<file path="src/rtl/key_move_ctrl.sv">
// key_move_ctrl: WASD keycode decode to edge-checked, auto-repeating knight move requests
module key_move_ctrl #(
    parameter int NUM_SLOTS     = 1,
    parameter int MAP_DIM       = 11,
    parameter int POS_W         = 4,
    parameter int REPEAT_DELAY  = 20,
    parameter int REPEAT_PERIOD = 8
) (
    input  logic                   Clk,
    input  logic                   Reset,
    input  logic                   frame_tick,
    input  logic [8*NUM_SLOTS-1:0] keycode,
    input  logic [POS_W-1:0]       knight_x,
    input  logic [POS_W-1:0]       knight_y,
    input  logic                   move_ready,
    output logic                   move_valid,
    output logic [1:0]             move_dir,
    output logic [3:0]             dir_led,
    output logic                   blocked
);
    localparam int MAXV = REPEAT_DELAY > REPEAT_PERIOD ? REPEAT_DELAY : REPEAT_PERIOD;
    localparam int CW   = $clog2(MAXV + 1);

    typedef enum logic [1:0] {IDLE, ISSUE, WAIT} state_t;

    state_t        state_q, state_d;
    logic [1:0]    dir_q, dir_d, cur_dir;
    logic [CW-1:0] cnt_q, cnt_d;
    logic [3:0]    led_q, led_d;
    logic          rearm_q, rearm_d, first_q, first_d, valid_q, valid_d, blocked_q, blocked_d;
    logic          dir_present, in_map, legal, done;
    logic [7:0]    k;

    always_comb begin
        dir_present = 1'b0;
        cur_dir     = 2'd0;
        k           = 8'd0;
        for (int i = NUM_SLOTS - 1; i >= 0; i--) begin
            k = keycode[8*i +: 8];
            if (k == 8'd26 || k == 8'd4 || k == 8'd22 || k == 8'd7) begin
                dir_present = 1'b1;
                cur_dir     = k == 8'd26 ? 2'd0 : k == 8'd4 ? 2'd1 : k == 8'd22 ? 2'd2 : 2'd3;
            end
        end
    end

    assign led_d  = dir_present ? 4'b1000 >> cur_dir : 4'b0000;
    assign in_map = int'(knight_x) < MAP_DIM && int'(knight_y) < MAP_DIM;
    assign legal  = in_map && (dir_q == 2'd0 ? knight_y != '0 :
                               dir_q == 2'd1 ? knight_x != '0 :
                               dir_q == 2'd2 ? int'(knight_y) != MAP_DIM - 1 :
                                               int'(knight_x) != MAP_DIM - 1);

    always_comb begin
        state_d   = state_q;
        dir_d     = dir_q;
        cnt_d     = cnt_q;
        first_d   = first_q;
        valid_d   = valid_q;
        blocked_d = 1'b0;
        rearm_d   = dir_present ? rearm_q : 1'b0;
        done      = 1'b0;
        case (state_q)
            IDLE: if (dir_present && !rearm_q) begin
                dir_d   = cur_dir;
                first_d = 1'b1;
                state_d = ISSUE;
            end
            ISSUE: if (valid_q) begin
                valid_d = move_ready ? 1'b0 : 1'b1;
                done    = move_ready;
            end else if (legal) begin
                valid_d = 1'b1;
            end else begin
                blocked_d = 1'b1;
                done      = 1'b1;
            end
            WAIT: if (!dir_present) begin
                state_d = IDLE;
            end else if (cur_dir != dir_q) begin
                dir_d   = cur_dir;
                first_d = 1'b1;
                state_d = ISSUE;
            end else if (frame_tick) begin
                cnt_d   = cnt_q - CW'(cnt_q != '0);
                state_d = cnt_q <= CW'(1) ? ISSUE : WAIT;
            end
            default: state_d = IDLE;
        endcase
        // a finished issue (accepted or blocked) decides between release, re-arm and repeat
        if (done) begin
            first_d = 1'b0;
            if (!dir_present || cur_dir != dir_q) begin
                state_d = IDLE;
            end else if (REPEAT_DELAY == 0) begin
                rearm_d = 1'b1;
                state_d = IDLE;
            end else begin
                cnt_d   = first_q ? CW'(REPEAT_DELAY) : CW'(REPEAT_PERIOD);
                state_d = WAIT;
            end
        end
    end

    always_ff @(posedge Clk) begin
        if (Reset) begin
            state_q   <= IDLE;
            dir_q     <= 2'd0;
            cnt_q     <= '0;
            led_q     <= 4'b0000;
            rearm_q   <= 1'b0;
            first_q   <= 1'b0;
            valid_q   <= 1'b0;
            blocked_q <= 1'b0;
        end else begin
            state_q   <= state_d;
            dir_q     <= dir_d;
            cnt_q     <= cnt_d;
            led_q     <= led_d;
            rearm_q   <= rearm_d;
            first_q   <= first_d;
            valid_q   <= valid_d;
            blocked_q <= blocked_d;
        end
    end

    assign move_valid = valid_q;
    assign move_dir   = dir_q;
    assign dir_led    = led_q;
    assign blocked    = blocked_q;
endmodule

</file>
<file path="config.mk">
export PLATFORM = asap7
export DESIGN_NAME = key_move_ctrl
export DESIGN_NICKNAME = d
export VERILOG_FILES = /design/src/rtl/key_move_ctrl.sv
export SDC_FILE = /design/constraint.sdc
export NUM_CORES = 1
export LEC_CHECK = 0
export ABC_AREA = 1
export BUFFER_PORTS_ARGS = -buffer_cell BUFx3_ASAP7_75t_R
export CORE_MARGIN = 1.2
export CORE_UTILIZATION = 45
export CORNER = BC
export DETAILED_ROUTE_END_ITERATION = 8
export PLACE_DENSITY_LB_ADDON = 0.3
export SLEW_MARGIN = 15
export SYNTH_ARGS = -nofsm -noshare
export SYNTH_HDL_FRONTEND = slang
export SYNTH_SLANG_ARGS = --single-unit
</file>
<file path="constraint.sdc">
# times in ps, capacitances in fF
create_clock -name Clk -period 200 [get_ports Clk]
set_input_delay 10 -clock Clk [delete_from_list [all_inputs] [get_ports Clk]]
set_output_delay 10 -clock Clk [all_outputs]
set_load 3 [all_outputs]
</file>
==> reports/summary.txt, run 1 <==
Result of the run -> finished clean
Setup CP Type -> flip-flop to flip-flop
Final hold violation count -> 0
Worst hold path type -> primary input to flip-flop
CTS tree -> built
PortBufs -> 27
Drt pass-1 iters -> 2
Root Buffer -> BUFx2
Critical R2R Capture -> cnt_q[4]
Flops & latches, synth -> 16
Filler cells -> 259
Worst-path clk slew -> 21 ps
Final Cycle Share -> 92.9%
H-tree levels -> 1
Longest Clk Path Bufs -> 2
Vias per cell -> 5.30
Setup TNS -> 0 ps
Detailed placer's ending HPWL -> 293 um
Average cell area after synthesis -> 0.115 sq um
Setup-failing EPs final -> 0
CP max FO -> 4
Nets -> 249
Gpl congestion -> 0.500
RSZ-0062 raised after global routing -> false
Setup crit end -> cnt_q[4]
Multi-input logic area -> 14.4 sq um
Top-area cell type share of the netlist area -> 22.1%
Initial Util -> 47.9%
Residual DRC count -> 0
Maximum vdd drop -> 2530 uV
Register Area -> 4.67 sq um
Top-count cell post-synth -> INVx1
Die Span X -> 9.25 um
Maximum capacitance violations -> 0
Crit. Startpoint -> move_dir[0]
Commonest cells post-synth -> INVx1 (35), NOR2x1 (30), NAND2x1 (20)
Post-layout min period -> 186 ps
M3 Wirelength -> 147 um
Synth top area cells -> DFFHQNx1 (22%), NOR2x1 (12%), AOI21x1 (9.9%)
Ys flop type -> DFFHQNx1
Grt ovf -> 0
DR iter-0 viols -> 16
Wirelength per Cell -> 1.19 um
Worst-skew pair later-pin latency -> 33 ps
Die area -> 85.6 sq um
Syn Nets -> 204
Worst R2R Start -> move_dir[0]
Final slew viol count -> 0
Ys Warns -> 1
Clock Sink Count -> 16
Netlist Area Pre-Place -> 21.1 sq um
DRT antenna net count -> 0
Post-Synthesis Cells -> 184
CTS Buf Count -> 3
FF-to-FF setup slack -> 14 ps
Pin count of the biggest net entering global routing -> 10
N_diodes -> 0
Top Layer Used -> M5
R2R cell count -> 10
Synth area leader -> DFFHQNx1
Core area -> 44.1 sq um
Die height -> 9.25 um
Area grow syn2layout -> 24.4%
Number of global-route vias before repair -> 1,443
Async SR Flop Fraction -> 0%
Slew @ Worst Pin -> 42.4 ps
Clock skew -> 2.41 ps
Ratio of cells with drive above 1 in the final layout -> 33.8%
WL final -> 328 um
Sequential share of the synthesized area -> 22.1%
Max Clock Freq -> 5380 MHz
Power Dens Cells -> 9610 nW/um^2
DR vias -> 1,463
Leakage -> 16.7 nW
First-pass GRT wire length -> 581 um
Wire length on M2 -> 144 um
M4 wire length -> 27 um
Yosys cell types -> 25
Max transition margin -> 86.7%
CP endpoint kind -> flip-flop
Fin util -> 59.6%
Num ports -> 28
GRT Total Usage -> 5.05%
CP startpoint kind -> flip-flop
Num rows -> 24
Critical Path AT -> 211 ps
Worst EP required -> 225 ps
how the worst min path moves through the flow:
stage,from,to,cells past startpoint
finish,frame_tick,state_q[0],4
global route,frame_tick,state_q[0],4
CTS,frame_tick,state_q[0],4
detailed placement,Reset,cnt_q[3],2
global placement,Reset,cnt_q[4],2
floorplan,Reset,cnt_q[2],2
area by class of cell:
type,count,share of cell area [%]
Multi-Input combinational cell,126,54.7
Tap cell,48,5.33
Inverter,39,6.77
Sequential cell,16,17.8
Clock buffer,4,1.28
Timing Repair Buffer,43,14.2
per-stage QoR:
step                worst slack [ps]  hold slack (ps)  instance area, sq um  cells  total power [mW]
floorplan                       4.92             22.4                  21.1    184             0.162
global placement                3.34             25.3                  25.7    269             0.184
detailed placement              1.53             25.5                  25.7    269             0.184
CTS                             12.8             2.12                  26.3    276             0.254
global route                    5.68             2.77                  26.3    276             0.260
finish                          14.3             2.26                  26.3    276             0.253
cells by family after synthesis:
| kind of cell | Yosys count | share of synthesized area [%] |
|---|---|---|
| buffers and inverters | 42 | 9.87 |
| flip-flops | 16 | 22.1 |
| XOR/XNOR | 5 | 3.80 |
| AND/OR/NAND/NOR | 85 | 43.6 |
| AO/OA/AOI/OAI | 36 | 20.6 |
worst max-delay path, cell delays in order, from the launching register on:
cell	delay [ps]
DFFHQNx1	44
BUFx3	20
NOR2x1	11
NAND3x1	11
AOI21x1	13
OAI21x1	14
AOI21x1	14
BUFx3	19
AOI21x1	10
OAI21x1	10
AOI21x1	9
registers in the layout (all words and copies together), names as in the netlist:
| register | cells |
|---|---|
| cnt_q | 5 |
| move_valid | 1 |
| move_dir | 2 |
| dir_led | 4 |
| first_q | 1 |
| blocked | 1 |
| state_q | 2 |
power breakdown:
group,internal (mW),switching [mW]
Sequential,0.121,0.000500
Clock,0.0323,0.0403
Combinational,0.0253,0.0332
placed cells by master (no fill, tap or decap), drive strengths merged:
cell    Yosys  layout
AND2        3       3
AND3        5       5
AO21        1       1
AOI21      18      18
AOI211      3       3
BUF         3      47
DFFHQN     16      16
INV        39      39
NAND2      26      26
NAND3       8       8
NOR2       37      37
NOR3        4       4
OA21        3       3
OAI21       9       9
OAI22       2       2
OR2         1       1
OR4         1       1
XOR2        5       5
per-layer routing:
| metal | global-route usage (%) | up-vias |
|---|---|---|
| M4 | 2.53 | 11 |
| M2 | 11.7 | 751 |
| M1 | - | 656 |
| M7 | 0 | - |
| M5 | 1.07 | 0 |
| M6 | 0 | 0 |
| M3 | 9.27 | 45 |
repair_timing:
item / 4_1_cts / 5_1_grt
setup buffers: 0 / 0
hold buffers: 3 / 0
hold endpoints to repair: 6 / 0
gates resized for setup: 0 / 0
(Power assumes the default switching activity.)
==> run 2: changes to the inputs <==
- ABC_AREA: 1 -> not set
==> reports/summary.txt, run 2 <==
Result of the run -> finished clean
CTS tree -> built
Flops & latches, synth -> 16 (unchanged)
Critical Path AT -> 220 ps (+10 ps)
Yosys cell types -> 36 (+44%)
N_diodes -> 0 (unchanged)
Final Cycle Share -> 96.3% (+3.5 points)
Clock skew -> 2.15 ps (-0.257 ps)
Slew @ Worst Pin -> 43.3 ps (+0.854 ps)
Nets -> 196 (-21%)
Ys flop type -> DFFHQNx1
Die Span X -> 8.32 um (-10%)
Root Buffer -> BUFx2
DRT antenna net count -> 0 (unchanged)
PortBufs -> 27 (unchanged)
Inst Count DP -> 210 (-22%)
Detailed placer's ending HPWL -> 257 um (-12%)
Top-area cell type share of the netlist area -> 29.6% (+7.5 points)
Critical path's slowest cell -> DFFHQNx1
Sequential share of the synthesized area -> 29.6% (+7.5 points)
H-tree levels -> 1 (unchanged)
Total power -> 0.238 mW (-5.8%)
Final hold violation count -> 0 (unchanged)
Synth area leader -> DFFHQNx1
Clock Sink Count -> 16 (unchanged)
Most common cell after layout, fill and taps aside -> BUFx3
Post-Synthesis Cells -> 131 (-29%)
Longest Clk Path Bufs -> 2 (unchanged)
WL final -> 294 um (-10%)
Grt ovf -> 0 (unchanged)
CTS Buf Count -> 3 (unchanged)
Netlist Area Pre-Place -> 15.8 sq um (-25%)
Commonest cells post-synth -> INVx1 (22), DFFHQNx1 (16), NOR2x1 (12)
Drt pass-1 iters -> 2 (unchanged)
Final slew viol count -> 0 (unchanged)
Commonest cells after routing, fill and taps aside -> BUFx3 (40), INVx1 (21), DFFHQNx1 (16)
Worst hold path type -> primary input to flip-flop
Non-Filler Instances -> 217 (-21%)
CP endpoint kind -> flip-flop
Setup CP Type -> flip-flop to flip-flop
Multi-input logic area -> 9.86 sq um (-31%)
Worst-path clk slew -> 22 ps (about the same)
Num ports -> 28 (unchanged)
Leakage -> 14.3 nW (-15%)
Max incr delay on CP -> 44 ps (about the same)
Post-layout min period -> 193 ps (+6.94 ps)
Gpl congestion -> 0.489 (-2.1%)
RSZ-0062 raised after global routing -> false
GRT Total Usage -> 5.59% (+0.54 points)
Synth top area cells -> DFFHQNx1 (30%), NOR2x1 (6.7%), INVx1 (6.1%)
Number of global-route vias before repair -> 1,311 (-9.1%)
Ratio of cells with drive above 1 in the final layout -> 42.9% (+9.1 points)
Maximum capacitance violations -> 0 (unchanged)
Pin count of the biggest net entering global routing -> 11 (+1)
Vias per cell -> 5.77 (+8.9%)
CP startpoint kind -> flip-flop
Die height -> 8.32 um (-10%)
Worst-skew pair later-pin latency -> 32 ps (about the same)
Die area -> 69.2 sq um (-19%)
Syn Nets -> 151 (-26%)
Max transition margin -> 86.5% (-0.27 points)
Residual DRC count -> 0 (unchanged)
First-pass GRT wire length -> 497 um (-14%)
Num rows -> 21 (-13%)
Core area -> 33.1 sq um (-25%)
Async SR Flop Fraction -> 0% (unchanged)
Average cell area after synthesis -> 0.120 sq um (+4.9%)
Register Area -> 4.67 sq um (unchanged)
FF-to-FF setup slack -> 7 ps (-7 ps)
Max Clock Freq -> 5190 MHz (-3.6%)
Power Dens Cells -> 11,500 nW/um^2 (+19%)
Cells along the critical path -> OR5x1, OAI21x1, AOI22x1, NAND2x1, AND4x2, AND2x2, OA21x2
Top reg by flops -> cnt_q
DR iter-0 viols -> 10 (-6)
CP max FO -> 6 (+2)
Initial Util -> 47.7% (-0.21 points)
Wirelength per Cell -> 1.35 um (+14%)
Largest register FFs -> 5 (unchanged)
Top-count cell post-synth -> INVx1
Filler cells -> 186 (-28%)
Setup-failing EPs final -> 0 (unchanged)
Ys Warns -> 1 (unchanged)
Setup TNS -> 0 ps (unchanged)
Worst EP required -> 228 ps (+3 ps)
Maximum vdd drop -> 6780 uV (+170%)
Area grow syn2layout -> 31.6%
DR vias -> 1,253 (-14%)
==> run 2: cell types whose count changed after synthesis, moves of 6 or more <==
| cell | delta |
|---|---|
| NOR2x1 | -18 |
| AOI21x1 | -15 |
| INVx1 | -13 |
| NAND2x1 | -12 |
| AND4x1 | +6 |
| NAND2x2 | -6 |
| NAND3x1 | -6 |
| NOR2x2 | -6 |
| OAI21x1 | -6 |
==> run 2: power breakdown <==
| part | internal (mW) | total [mW] | switching [mW] |
|---|---|---|---|
| combinational | 0.0235 | 0.0447 | 0.0212 |
| sequential | 0.121 | 0.121 | 0.000607 |
| clock | 0.0323 | 0.0722 | 0.0398 |
==> run 2: final timing paths <==
| kind | from | endpoint | cells past startpoint |
|---|---|---|---|
| max reg2reg | move_dir[0] | cnt_q[4] | 7 |
| max | move_dir[0] | cnt_q[4] | 7 |
| min | frame_tick | state_q[1] | 3 |
| min reg2reg | first_q | first_q | 1 |
==> run 2: final cells by class <==
| class | count | area share [%] |
|---|---|---|
| Tap cell | 42 | 5.90 |
| Inverter | 23 | 4.99 |
| Sequential cell | 16 | 22.5 |
| Clock buffer | 4 | 1.62 |
| Multi-Input combinational cell | 90 | 47.5 |
| Timing Repair Buffer | 42 | 17.6 |
==> run 2: worst max-delay path, delay by kind of cell (launching register included) <==
family,cells,cell delay [ps]
flops,1,44
compound gates,3,38
simple gates,4,104
==> run 2: kinds of logic after synthesis <==
family,share of synthesized area (%)
simple gates,34.4
xor+xnor,7.49
flops,29.6
compound gates,20.6
buf+inv,7.95
==> run 2: what timing repair did <==
action	4_1_cts	5_1_grt
gates resized for setup	0	0
hold buffers	2	0
endpoints found under the setup margin	0	1
setup buffers	0	1
endpoints found under the hold margin	3	0
==> run 2: routing by layer <==
layer / share of wire [%] / wire length, um / vias to the layer above / global-route usage [%]
M6: 0 / 0 / 0 / 0
M1: - / - / 543 / -
M3: 52 / 154 / 50 / 12.5
M7: 0 / 0 / - / 0
M2: 34 / 99 / 640 / 9.53
M4: 6.1 / 18 / 20 / 2.18
M5: 7.1 / 21 / 0 / 3.01
==> run 2: per-stage QoR <==
stage	hold WS, ps	instance area (sq um)	setup slack [ps]	utilization, %
after floorplan	16.0	15.8	1.30	-
after global placement	35.1	20.2	-5.76	61.1
after detailed placement	36.3	20.2	-6.63	61.1
after CTS	2.24	20.7	5.62	62.5
after global routing	3.69	20.8	1.20	62.8
final	3.47	20.8	7.35	62.8
==> run 3: changes to the inputs <==
- CELL_PAD_IN_SITES_DETAIL_PLACEMENT: not set -> 1
- CELL_PAD_IN_SITES_GLOBAL_PLACEMENT: not set -> 2
- CORE_UTILIZATION: 45 -> 33
==> reports/summary.txt, run 3 (synthesized netlist as in run 2, its figures left out) <==
Initial Util -> 34.1% (-14 points)
Post-layout min period -> 193 ps (-0.101 ps)
Leakage -> 14.7 nW (+3.0%)
Max Clock Freq -> 5190 MHz (about the same)
WL final -> 344 um (+17%)
R2R cell count -> 7 (unchanged)
Vias per cell -> 5.70 (-1.3%)
Core area -> 46.3 sq um (+40%)
Worst-skew pair later-pin latency -> 33 ps (about the same)
Total power -> 0.241 mW (+1.2%)
Hold Path End -> state_q[1]
DP Area -> 20.7 sq um (+2.7%)
Critical Path AT -> 220 ps (about the same)
Setup CP Type -> flip-flop to flip-flop
Die height -> 9.31 um (+12%)
H-tree levels -> 1 (unchanged)
Worst hold path type -> primary input to flip-flop
Power Dens Cells -> 11,300 nW/um^2 (-1.7%)
Int Pwr -> 0.178 mW (+0.73%)
Design area -> 21.4 sq um (+3.0%)
Final slew viol count -> 0 (unchanged)
Num rows -> 25 (+19%)
Result of the run -> finished clean
CTS tree -> built
GRT Total Usage -> 5.19% (-0.40 points)
Critical R2R Capture -> cnt_q[4]
Num ports -> 28 (unchanged)
Max transition margin -> 85.9% (-0.60 points)
Clock Sink Count -> 16 (unchanged)
Ratio of cells with drive above 1 in the final layout -> 44.1% (+1.3 points)
Most common cell after layout, fill and taps aside -> BUFx3
Grt ovf -> 0 (unchanged)
Nets -> 200 (+2.0%)
Slew @ Worst Pin -> 45.2 ps (+1.93 ps)
Die Span X -> 9.31 um (+12%)
Commonest cells after routing, fill and taps aside -> BUFx3 (42), INVx1 (21), DFFHQNx1 (16)
PortBufs -> 27 (unchanged)
Comb power frac -> 19.4% (+0.6 points)
N_diodes -> 0 (unchanged)
CTS Buf Count -> 3 (unchanged)
Crit. Startpoint -> move_dir[0]
Final Cycle Share -> 96.3% (about the same)
Root Buffer -> BUFx2
Final hold violation count -> 0 (unchanged)
Largest register FFs -> 5 (unchanged)
Drt pass-1 iters -> 4 (+2)
DRT antenna net count -> 0 (unchanged)
Seq pwr share -> 50.3% (-0.6 points)
Maximum vdd drop -> 2410 uV (-64%)
Detailed placer's ending HPWL -> 307 um (+20%)
Clock group share of total power -> 30.4% (about the same)
CP endpoint kind -> flip-flop
Hold slack -> 3.92 ps (+0.445 ps)
Inst Count DP -> 221 (+5.2%)
Gpl congestion -> 0.531 (+8.5%)
Number of global-route vias before repair -> 1,395 (+6.4%)
Die area -> 86.8 sq um (+25%)
Worst R2R Start -> move_dir[0]
Worst Hold Depth -> 3 (unchanged)
Worst EP required -> 227 ps (about the same)
Top reg by flops -> cnt_q
FF-to-FF setup slack -> 7 ps (about the same)
Switching Share -> 26.3% (+0.36 points)
Net Switching -> 0.0633 mW (+2.7%)
CP max FO -> 6 (unchanged)
CP startpoint kind -> flip-flop
Maximum capacitance violations -> 0 (unchanged)
First-pass GRT wire length -> 585 um (+18%)
Fin util -> 46.2% (-17 points)
Residual DRC count -> 0 (unchanged)
Wirelength per Cell -> 1.50 um (+11%)
Longest Clk Path Bufs -> 2 (unchanged)
DR iter-0 viols -> 10 (unchanged)
Worst-path clk slew -> 22 ps (about the same)
Post-CTS sizing -> 0 (unchanged)
Filler cells -> 342 (+84%)
Non-Filler Instances -> 229 (+5.5%)
Clock skew -> 2.67 ps (+0.521 ps)
Setup-failing EPs final -> 0 (unchanged)
Area grow syn2layout -> 35.6%
DR vias -> 1,305 (+4.2%)
RSZ-0062 raised after global routing -> false
HP Start -> frame_tick
Pin count of the biggest net entering global routing -> 11 (unchanged)
[run 3: worst max-delay path by stage]
| stage | endpoint | slack (ps) | depth (start not counted) |
|---|---|---|---|
| 5_1_grt | cnt_q[4] | 0.7 | 7 |
| 3_5_place_dp | cnt_q[2] | -8 | 8 |
| 3_3_place_gp | cnt_q[2] | -7 | 8 |
| 4_1_cts | cnt_q[4] | 3 | 7 |
| 2_1_floorplan | cnt_q[2] | 1 | 7 |
| 6_report | cnt_q[4] | 7 | 7 |
[run 3: routing by layer]
metal / GRT usage (%) / routed length [um] / vias up
M7: 0 / 0 / -
M6: 0 / 0 / 0
M5: 2.33 / 18 / 0
M4: 1.45 / 16 / 25
M3: 12.1 / 189 / 42
M2: 9.07 / 119 / 688
M1: - / - / 550
[run 3: area by class of cell]
type | instances | area, sq um | share of cell area (%)
Multi-Input combinational cell | 90 | 9.86 | 46.1
Sequential cell | 16 | 4.67 | 21.8
Timing Repair Buffer | 46 | 4.04 | 18.9
Clock buffer | 4 | 0.335 | 1.57
Tap cell | 50 | 1.46 | 6.82
Inverter | 23 | 1.04 | 4.84
[run 3: metrics by stage]
step	TNS, ps	setup WS [ps]
3_3_place_gp	-21.4	-7.10
6_report	0	7.45
3_5_place_dp	-33.3	-8.42
5_1_grt	0	0.718
4_1_cts	0	2.98
2_1_floorplan	0	1.30
[run 3: what timing repair did]
action                     CTS  global route
setup endpoints to repair    0             4
hold buffers                 3             0
hold endpoints to repair     3             0
setup buffers                0             1
[run 3: power by group through the flow]
stage | sequential [mW] | clock (mW) | combinational (mW)
3_5_place_dp | 0.126 | 0 | 0.0459
3_3_place_gp | 0.126 | 0 | 0.0448
4_1_cts | 0.121 | 0.0737 | 0.0469
5_1_grt | 0.121 | 0.0785 | 0.0489
6_report | 0.121 | 0.0732 | 0.0466
2_1_floorplan | 0.126 | 0 | 0.0241
[run 3: worst max-delay path, cell delays in order (launching register included)]
cell	delay, ps
DFFHQNx1	43
OR5x1	33
OAI21x1	9
AOI22x1	15
NAND2x1	17
AND4x2	36
AND2x2	18
OA21x2	15
